$ cat src/rtl/muldiv_seq.sv
`default_nettype none
// +----------------------------------------------------------------------------+
// | Module      : muldiv_seq                                                   |
// | Description : Multi-cycle M-extension sequencer (MUL/MULH/MULHSU/MULHU,    |
// |               REM/REMU). Radix-2 shift-add multiply, restoring divide.     |
// |               Optional build macro MULDIV_EARLY_OUT_EN adds zero-operand   |
// |               and REMU small-dividend short-cuts.                          |
// | Revision    : 1.0  initial release                                         |
// +----------------------------------------------------------------------------+
module muldiv_seq #(
    parameter int WIDTH = 32,
    parameter int CNT_W = $clog2(WIDTH) + 1
) (
    input  logic             clk,
    input  logic             rst_n,
    input  logic             start_i,
    input  logic [4:0]       alu_op_i,
    input  logic [WIDTH-1:0] rs1_i,
    input  logic [WIDTH-1:0] rs2_i,
    input  logic             flush_i,
    output logic             stall_o,
    output logic             done_o,
    output logic [WIDTH-1:0] result_o,
    output logic             busy_o
);

    localparam logic [4:0] c_ALU_MUL    = 5'b00110;
    localparam logic [4:0] c_ALU_MULH   = 5'b00111;
    localparam logic [4:0] c_ALU_MULHSU = 5'b01000;
    localparam logic [4:0] c_ALU_MULHU  = 5'b01001;
    localparam logic [4:0] c_ALU_REM    = 5'b01010;
    localparam logic [4:0] c_ALU_REMU   = 5'b01011;

    localparam logic [WIDTH-1:0]   c_ONE    = WIDTH'(1);
    localparam logic [2*WIDTH-1:0] c_ONE2   = (2*WIDTH)'(1);
    localparam logic [CNT_W-1:0]   c_LAST   = CNT_W'(WIDTH - 1);
    localparam logic [CNT_W-1:0]   c_CNT_1  = CNT_W'(1);

    typedef enum logic [1:0] {
        S_IDLE = 2'd0,
        S_BUSY = 2'd1,
        S_FIN  = 2'd2,
        S_DONE = 2'd3
    } state_t;

    state_t               r_state;
    state_t               w_next_state;
    logic [CNT_W-1:0]     r_cnt;
    logic [4:0]           r_op;
    logic                 r_neg;
    logic [2*WIDTH-1:0]   r_acc;
    logic [WIDTH-1:0]     r_opnd;
    logic [WIDTH-1:0]     r_rem;
    logic [WIDTH-1:0]     r_result;

    logic                 w_is_md;
    logic                 w_accept;
    logic                 w_in_rem;
    logic                 w_div0;
    logic                 w_early;
    logic                 w_short;
    logic                 w_sa;
    logic                 w_sb;
    logic [WIDTH-1:0]     w_mag_a;
    logic [WIDTH-1:0]     w_mag_b;
    logic                 w_r_is_rem;
    logic [WIDTH:0]       w_mul_sum;
    logic [WIDTH:0]       w_div_trial;
    logic [WIDTH:0]       w_div_diff;
    logic                 w_div_borrow;
    logic [2*WIDTH-1:0]   w_prod;
    logic [WIDTH-1:0]     w_fin_res;

    assign w_is_md  = (alu_op_i >= c_ALU_MUL) && (alu_op_i <= c_ALU_REMU);
    assign w_accept = start_i && w_is_md && !flush_i;
    assign w_in_rem = (alu_op_i == c_ALU_REM) || (alu_op_i == c_ALU_REMU);
    assign w_div0   = w_in_rem && (rs2_i == '0);

`ifdef MULDIV_EARLY_OUT_EN
    assign w_early  = (!w_in_rem && ((rs1_i == '0) || (rs2_i == '0)))
                   || ((alu_op_i == c_ALU_REMU) && (rs1_i < rs2_i));
`else
    assign w_early  = 1'b0;
`endif
    assign w_short  = w_div0 || w_early;

    assign w_sa = rs1_i[WIDTH-1] && ((alu_op_i == c_ALU_MULH) || (alu_op_i == c_ALU_MULHSU)
                                  || (alu_op_i == c_ALU_REM));
    assign w_sb = rs2_i[WIDTH-1] && ((alu_op_i == c_ALU_MULH) || (alu_op_i == c_ALU_REM));
    assign w_mag_a = w_sa ? (~rs1_i + c_ONE) : rs1_i;
    assign w_mag_b = w_sb ? (~rs2_i + c_ONE) : rs2_i;

    // Divide keeps the dividend in the low half of r_acc and the divisor in r_opnd.
    assign w_r_is_rem   = (r_op == c_ALU_REM) || (r_op == c_ALU_REMU);
    assign w_mul_sum    = {1'b0, r_acc[2*WIDTH-1:WIDTH]} + {1'b0, (r_acc[0] ? r_opnd : '0)};
    assign w_div_trial  = {r_rem, r_acc[WIDTH-1]};
    assign w_div_diff   = w_div_trial - {1'b0, r_opnd};
    // Trial can exceed WIDTH bits only when it is already above the divisor.
    assign w_div_borrow = !w_div_trial[WIDTH] && w_div_diff[WIDTH];

    assign w_prod    = r_neg ? (~r_acc + c_ONE2) : r_acc;
    assign w_fin_res = w_r_is_rem      ? (r_neg ? (~r_rem + c_ONE) : r_rem) :
                       (r_op == c_ALU_MUL) ? w_prod[WIDTH-1:0] : w_prod[2*WIDTH-1:WIDTH];

    always_ff @(posedge clk or negedge rst_n) begin
        if (!rst_n) begin
            r_state <= S_IDLE;
        end else begin
            r_state <= w_next_state;
        end
    end

    always_comb begin
        w_next_state = r_state;
        stall_o      = 1'b0;
        done_o       = 1'b0;
        case (r_state)
            S_IDLE: begin
                if (w_accept) begin
                    stall_o      = 1'b1;
                    w_next_state = w_short ? S_DONE : S_BUSY;
                end
            end
            S_BUSY: begin
                stall_o = 1'b1;
                if (r_cnt == c_LAST) begin
                    w_next_state = S_FIN;
                end
            end
            S_FIN: begin
                stall_o      = 1'b1;
                w_next_state = S_DONE;
            end
            S_DONE: begin
                done_o       = !flush_i;
                w_next_state = S_IDLE;
            end
            default: w_next_state = S_IDLE;
        endcase
        if (flush_i) begin
            w_next_state = S_IDLE;
        end
    end

    always_ff @(posedge clk or negedge rst_n) begin
        if (!rst_n) begin
            r_cnt    <= '0;
            r_op     <= '0;
            r_neg    <= 1'b0;
            r_acc    <= '0;
            r_opnd   <= '0;
            r_rem    <= '0;
            r_result <= '0;
        end else begin
            case (r_state)
                S_IDLE: begin
                    if (w_accept) begin
                        r_op   <= alu_op_i;
                        r_neg  <= w_in_rem ? w_sa : (w_sa ^ w_sb);
                        r_cnt  <= '0;
                        r_rem  <= '0;
                        r_acc  <= {{WIDTH{1'b0}}, (w_in_rem ? w_mag_a : w_mag_b)};
                        r_opnd <= w_in_rem ? w_mag_b : w_mag_a;
                        // Short-cut results: remainder passes rs1 through, multiply gives 0.
                        if (w_short) begin
                            r_result <= w_in_rem ? rs1_i : '0;
                        end
                    end
                end
                S_BUSY: begin
                    r_cnt <= r_cnt + c_CNT_1;
                    if (w_r_is_rem) begin
                        r_rem <= w_div_borrow ? w_div_trial[WIDTH-1:0] : w_div_diff[WIDTH-1:0];
                        r_acc <= {r_acc[2*WIDTH-2:0], 1'b0};
                    end else begin
                        r_acc <= {w_mul_sum, r_acc[WIDTH-1:1]};
                    end
                end
                S_FIN: begin
                    if (!flush_i) begin
                        r_result <= w_fin_res;
                    end
                end
                default: ;
            endcase
        end
    end

    assign result_o = r_result;
    assign busy_o   = (r_state != S_IDLE);

endmodule
`default_nettype wire

$ cat config.mk
export PLATFORM = ihp-sg13g2
export DESIGN_NAME = muldiv_seq
export DESIGN_NICKNAME = d
export VERILOG_FILES = /design/src/rtl/muldiv_seq.sv
export SDC_FILE = /design/constraint.sdc
export NUM_CORES = 1
export LEC_CHECK = 0
export BUFFER_PORTS_ARGS = -buffer_cell sg13g2_buf_2
export CORE_UTILIZATION = 45
export CTS_CLUSTER_SIZE = 4
export DETAILED_ROUTE_END_ITERATION = 12
export SLEW_MARGIN = 10
export SYNTH_ARGS = -nofsm -noshare
export SYNTH_HDL_FRONTEND = slang
export SYNTH_SLANG_ARGS = --single-unit
export TNS_END_PERCENT = 10
$ cat constraint.sdc
create_clock -name clk -period 10.2 [get_ports clk]
set_clock_uncertainty 0.15 [all_clocks]
set_input_delay 1.02 -clock clk [delete_from_list [all_inputs] [get_ports clk]]
set_output_delay 1.02 -clock clk [all_outputs]
set_load 0.02 [all_outputs]
==> metrics.cfg, run 1 <==
[run_status]
result_of_the_run = complete, but fails checks
failed_checks = fanout limit

[synth]
synth_fp_nets = 2658
synth_top_area_share_pct = 26.7
ys_ff_latch = 174
synth.largest_area_cell = dfrbpq_1
syn_inst = 2585
synth_sequential_area_ratio_pct = 26.7
synth.cell_area_mm2 = 0.0319
warnings_from_yosys = 1
yosys.cell_types.count = 42
synth.avg_cell_area_um2 = 12.4
yosys-top-cells-area = dfrbpq_1, o21ai_1, nand2_1

[grt]
vias_in_the_first_global_route = 17300
wire_length_of_the_first_global_routing_pass_mm = 119
gr-usage-all-layers_pct = 11.2
antenna_found_initial = 0
grt_max_degree = 17
grt_overflow_total = 0

[clock_network]
hold_buffers = 0
clock_sinks = 174
postCtsSetupRepairBufs = 0
clock_path_buffers = 3
cts_buffers = 49
clk_latency_ns = 0.38
clock_tree_from_tritoncts = done
path_clk_slew_ns = 0.03
cts_root_buffer = buf_8
ctsResizeCount = 0
h-tree-depth = 5

[power]
netSwitchingPower_mw = 1.05
netSwitchingFraction_pct = 34.1
powerDensity_mw_per_mm2 = 94.0
total_power_mw = 3.09
power.static_leakage_nw = 2480
share_seq_of_total_power_pct = 43.7
max-vdd-ir-drop_mv = 1.96
combinationalPowerShare_pct = 33.0
p_int_mw = 2.04
clock_power_share_pct = 23.3

[worst_setup_path]
path_cells = buf_2, or4_1, nor4_2, nand3b_1, or4_1, nor2_2, nand2b_1, or4_1, or4_1, nor3_1, nand2b_1, or2_1, or3_1, or4_1, a22oi_1, buf_1, buf_1, and3_1, a21oi_1, o21ai_1
crit-reg2reg-launch = r_acc[31]$_DFFE_PN0P_
timing.critical_path.mode_cell = or4_1
timing.critical_path.arrival_ns = 4.39
cp-startpoint = rs2_i[0]
worst_setup_path_end_kind = flip-flop
cp_num_buf_inv = 3
critical_path_required_ns = 10.30
cp-start-kind = input pin
slowest_delay_ns = 0.29
crit_fanout = 8
slowest_stage = a22oi_1
critical_path.top_delay_family = simple AND/OR/NAND/NOR gates
worst_path_class_setup = in -> reg

[placement]
gp_congestion = 0.544
detail_placement_hpwl_mm = 64.2
port_buffers = 107
postPlaceCellArea_mm2 = 0.0313

[timing]
final_setup_violation_count = 0
timing.final.hold_violations = 0
final_period_demand_of_the_worst_path_ns = 4.29
fmaxAchievable_mhz = 233
final_max_slew_viol_count = 0
slew-limit-headroom_pct = 75.6
tightestPinTransition_ns = 0.611
grt_setup_unrepaired = false
totalNegativeSetupSlack_ns = 0
fanout_violations = 1
final_min_period_over_clock_period_pct = 42.1
hold_slack_ns = 0.125

[cells_and_area]
areaGrowthSynthToFinish_pct = 2.89
drive_above_1_share_pct = 6.92
most_frequent_cells_in_the_layout = nand2_1, o21ai_1, buf_1
antennaDiodeCount = 0
fin_nets = 2721
leading_cell_type_in_the_layout_fill_and_taps_excluded = nand2_1
design_area_mm2 = 0.0329
fin_util_pct = 46.7

[floorplan]
row_count = 70
n_tap_cell = 0
die_w_um = 301
floorplan.io_pins = 108
die_area_mm2 = 0.0908
die_y_um = 301
fp.coreArea_mm2 = 0.0704
initial_core_util_pct = 45.4

[drt]
vias = 17800
ant_nets = 0
drt_pre_antenna_iters = 5
wirelength_mm = 78.7
vias_per_cell = 6.69
route.detailed.drc = 0
routed_wire_length_per_instance_um = 29.6
detail_route.iter0.violations = 1500

[run]
max_cap_viol_count = 0

[hold_path]
timing.hold.worst.start = r_op[4]$_DFFE_PN0P_
worst_hold_path_type = reg -> reg

## Yosys cell counts (all sizes together)
cell type	number
and4	3
or3	16
xnor2	162
nand2	393
nor2b	30
mux2	35
nand4	20
o21ai	320
xor2	86
nand3b	9
inv	91
a21oi	218
or2	44
dlygate4sd2	2
or4	42
a21o	24
a22oi	67
dfrbpq	174
nand2b	49
nor3	52
buf	341
nor4	25
and3	15
a221oi	23
nor2	195
nand3	82
and2	67
## cell type report
cell class / instances / area, µm²
clock buffers: 49 / 1500
clock inverters: 14 / 76.2
fillers: 4335 / 37500
inverters: 91 / 504
multi-input cells: 1977 / 19500
flip-flops and latches: 174 / 8520
repair buffers: 355 / 2770
## flip-flops by register name, indices dropped and copies added (netlist names)
name	count
r_cnt	6
r_neg	1
r_op	5
r_acc	64
r_opnd	32
result_o	32
r_state	2
r_rem	32
## per-layer routing
layer / wire length, µm / GRT usage (%) / up-vias
Metal1: - / - / 8847
Metal5: 128 / 0 / -
Metal3: 36200 / 18.6 / 728
Metal2: 36800 / 26.1 / 8199
Metal4: 5560 / 0.998 / 22
## through the flow
step / instances / setup WS, ns
after global routing: 2660 / 5.67
after global placement: 2597 / 5.63
final: 2660 / 5.91
after floorplan: 2585 / 6.14
after CTS: 2660 / 5.96
after detailed placement: 2597 / 5.55
## cells by family after synthesis
| logic type | synth area share [%] |
|---|---|
| and+or+nand+nor | 28.1 |
| muxes | 1.99 |
| xor gates and xnor gates | 11.3 |
| DFF | 26.7 |
| buffers and inverters | 12.3 |
| AOI/OAI and AO/OA | 19.6 |
## power by group through the flow
stage               combinational, mW  clock (mW)  sequential (mW)
global route                     1.12       0.748             1.37
detailed placement              0.995           0             1.35
global placement                0.973           0             1.35
CTS                              1.00       0.716             1.35
finish                           1.02       0.719             1.35
floorplan                       0.903           0             1.22
## final timing paths
| check | slack, ns | end | depth (start not counted) |
|---|---|---|---|
| worst min register to register | 0.12 | r_op[4]$_DFFE_PN0P_ | 1 |
| worst max-delay path | 5.91 | result_o[13]$_DFFE_PN0P_ | 20 |
| worst min-delay path | 0.12 | r_op[4]$_DFFE_PN0P_ | 1 |
| min in group asynchronous | 0.90 | r_cnt[0]$_DFFE_PN0P_ | 2 |
| worst max register to register | 6.29 | r_rem[0]$_DFFE_PN0P_ | 20 |
| max in group asynchronous | 7.69 | r_rem[11]$_DFFE_PN0P_ | 7 |
Power figures use the tool's default switching activity.
==> inputs of run 2 (changes only) <==
==> constraint.sdc (replaced) <==
create_clock -name clk -period 4.4 [get_ports clk]
set_clock_uncertainty 0.15 [all_clocks]
set_input_delay 0.44 -clock clk [delete_from_list [all_inputs] [get_ports clk]]
set_output_delay 0.44 -clock clk [all_outputs]
set_load 0.02 [all_outputs]
==> metrics.cfg, run 2 (synthesized netlist as in run 1, its figures left out) <==
[worst_setup_path]
crit_fanout = 8
timing.critical_path.arrival_ns = 3.79
timing.critical_path.mode_cell = nor4_2
path_cells = nor2_1, a221oi_1, and4_1, nor4_1, nor4_2, nand3_1, a22oi_1, nor4_1, nor4_2, a21o_2, and3_2, a221oi_1, nor4_2, a21o_2, a21oi_2, buf_1, buf_1, or4_1, nand3_1
worst_setup_path_end_kind = flip-flop
worst_path_class_setup = reg -> reg
critical_path_required_ns = 4.51
cp-start-kind = flip-flop
cp_num_buf_inv = 2
critical_path.top_delay_family = simple AND/OR/NAND/NOR gates
slowest_stage = dfrbpq_1
slowest_delay_ns = 0.28

[clock_network]
clock_sinks = 174
cts_root_buffer = buf_8
clock_tree_from_tritoncts = done
clock_path_buffers = 3
path_clk_slew_ns = 0.03
cts_buffers = 49
clk_latency_ns = 0.40
h-tree-depth = 5

[floorplan]
die_y_um = 301
row_count = 70
die_w_um = 301
fp.coreArea_mm2 = 0.0704
n_tap_cell = 0
initial_core_util_pct = 45.4
die_area_mm2 = 0.0908
floorplan.io_pins = 108

[cells_and_area]
number_of_flip_flops_under_the_largest_register_name = 64
design_area_mm2 = 0.0330
antennaDiodeCount = 0
areaGrowthSynthToFinish_pct = 3.28
largest_register = r_acc
drive_above_1_share_pct = 6.92
leading_cell_type_in_the_layout_fill_and_taps_excluded = nand2_1
fin_nets = 2736
number_of_standard_cells_in_the_final_layout_excluding_fillers = 2675
most_frequent_cells_in_the_layout = nand2_1, o21ai_1, buf_1

[drt]
routed_wire_length_per_instance_um = 29.5
vias = 17800
ant_nets = 0
wirelength_mm = 78.9
detail_route.iter0.violations = 1252
drt_pre_antenna_iters = 5
detailroute.wirelength.metal3_mm = 36.4
wl_metal2_mm = 36.8
vias_per_cell = 6.65
route.detailed.drc = 0
metal4_wirelength_mm = 5.67

[grt]
grt_overflow_total = 0
antenna_found_initial = 0
gr-usage-all-layers_pct = 11.2
vias_in_the_first_global_route = 17200
wire_length_of_the_first_global_routing_pass_mm = 119
grt_max_degree = 17

[timing]
grt_setup_unrepaired = false
tightestPinTransition_ns = 0.559
fmaxAchievable_mhz = 272
final_max_slew_viol_count = 0
final_setup_violation_count = 0
final_min_period_over_clock_period_pct = 83.5
final_period_demand_of_the_worst_path_ns = 3.67
fanout_violations = 1
totalNegativeSetupSlack_ns = 0
hold_slack_ns = 0.119
slew-limit-headroom_pct = 77.7
timing.final.hold_violations = 0
postLayoutSetupSlackWorst_ns = 0.727

[placement]
detail_placement_hpwl_mm = 64.9
gp_congestion = 0.542
dp_cells = 2611
placement.setup.worst_slack_ns = 0.442
port_buffers = 107
postPlaceCellArea_mm2 = 0.0314

[run_status]
failed_checks = fanout limit
result_of_the_run = complete, but fails checks

[power]
max-vdd-ir-drop_mv = 8.22
netSwitchingFraction_pct = 34.1
netSwitchingPower_mw = 2.45
combinationalPowerShare_pct = 33.3
p_int_mw = 4.72
clock_power_share_pct = 23.1
power.static_leakage_nw = 2470
powerDensity_mw_per_mm2 = 217
share_seq_of_total_power_pct = 43.7

[run]
max_cap_viol_count = 0

[hold_path]
worst_hold_path_type = in -> reg

## run 2: final timing paths
| path | startpoint | slack, ns | cells past startpoint | to |
|---|---|---|---|---|
| setup / recovery | r_rem[1]$_DFFE_PN0P_ | 0.73 | 19 | r_rem[3]$_DFFE_PN0P_ |
| min in group asynchronous | rst_n | 0.15 | 1 | r_cnt[2]$_DFFE_PN0P_ |
| hold reg to reg | r_op[4]$_DFFE_PN0P_ | 0.12 | 1 | r_op[4]$_DFFE_PN0P_ |
| hold / removal | alu_op_i[0] | 0.12 | 2 | r_op[0]$_DFFE_PN0P_ |
| setup reg to reg | r_rem[1]$_DFFE_PN0P_ | 0.73 | 19 | r_rem[3]$_DFFE_PN0P_ |
| max in group asynchronous | rst_n | 2.86 | 5 | r_opnd[6]$_DFFE_PN0P_ |
## run 2: layer usage
layer	share of wire (%)	track usage (%)	vias to the layer above
Metal3	46	18.8	739
Metal2	47	26.0	8162
Metal5	0.011	0	-
Metal4	7.2	0.801	4
Metal1	-	-	8871
## run 2: worst register-to-register path, stage by stage (launching register included)
cell	delay (ns)
dfrbpq_1	0.28
nor2_1	0.11
a221oi_1	0.24
and4_1	0.24
nor4_1	0.07
nor4_2	0.22
nand3_1	0.18
a22oi_1	0.22
nor4_1	0.12
nor4_2	0.27
a21o_2	0.16
and3_2	0.15
a221oi_1	0.07
nor4_2	0.23
a21o_2	0.14
a21oi_2	0.11
buf_1	0.18
buf_1	0.18
or4_1	0.21
nand3_1	0.05
## run 2: metrics by stage
| step | util, % | power (mW) |
|---|---|---|
| after floorplan | - | 4.93 |
| after global placement | 44.6 | 5.40 |
| after detailed placement | 44.6 | 5.46 |
| after CTS | 46.9 | 7.13 |
| after global routing | 46.9 | 7.54 |
| final | 46.9 | 7.17 |
## run 2: repair_timing
action	CTS	global route
hold buffers	0	1
resized for setup	0	0
hold endpoints to repair	0	1
setup buffers	0	0
## run 2: power groups by stage
stage / sequential [mW] / combinational, mW / clock, mW
6_report: 3.13 / 2.39 / 1.66
5_1_grt: 3.18 / 2.62 / 1.74
4_1_cts: 3.12 / 2.34 / 1.67
3_5_place_dp: 3.14 / 2.32 / 0
3_3_place_gp: 3.13 / 2.27 / 0
2_1_floorplan: 2.84 / 2.09 / 0
## run 2: area by class of cell
class,instances,area [µm²]
repair buffers,370,2900
clock inverters,14,76.2
inverters,91,504
fillers,4401,37400
multi-input cells,1977,19500
clock buffers,49,1500
flip-flops and latches,174,8520
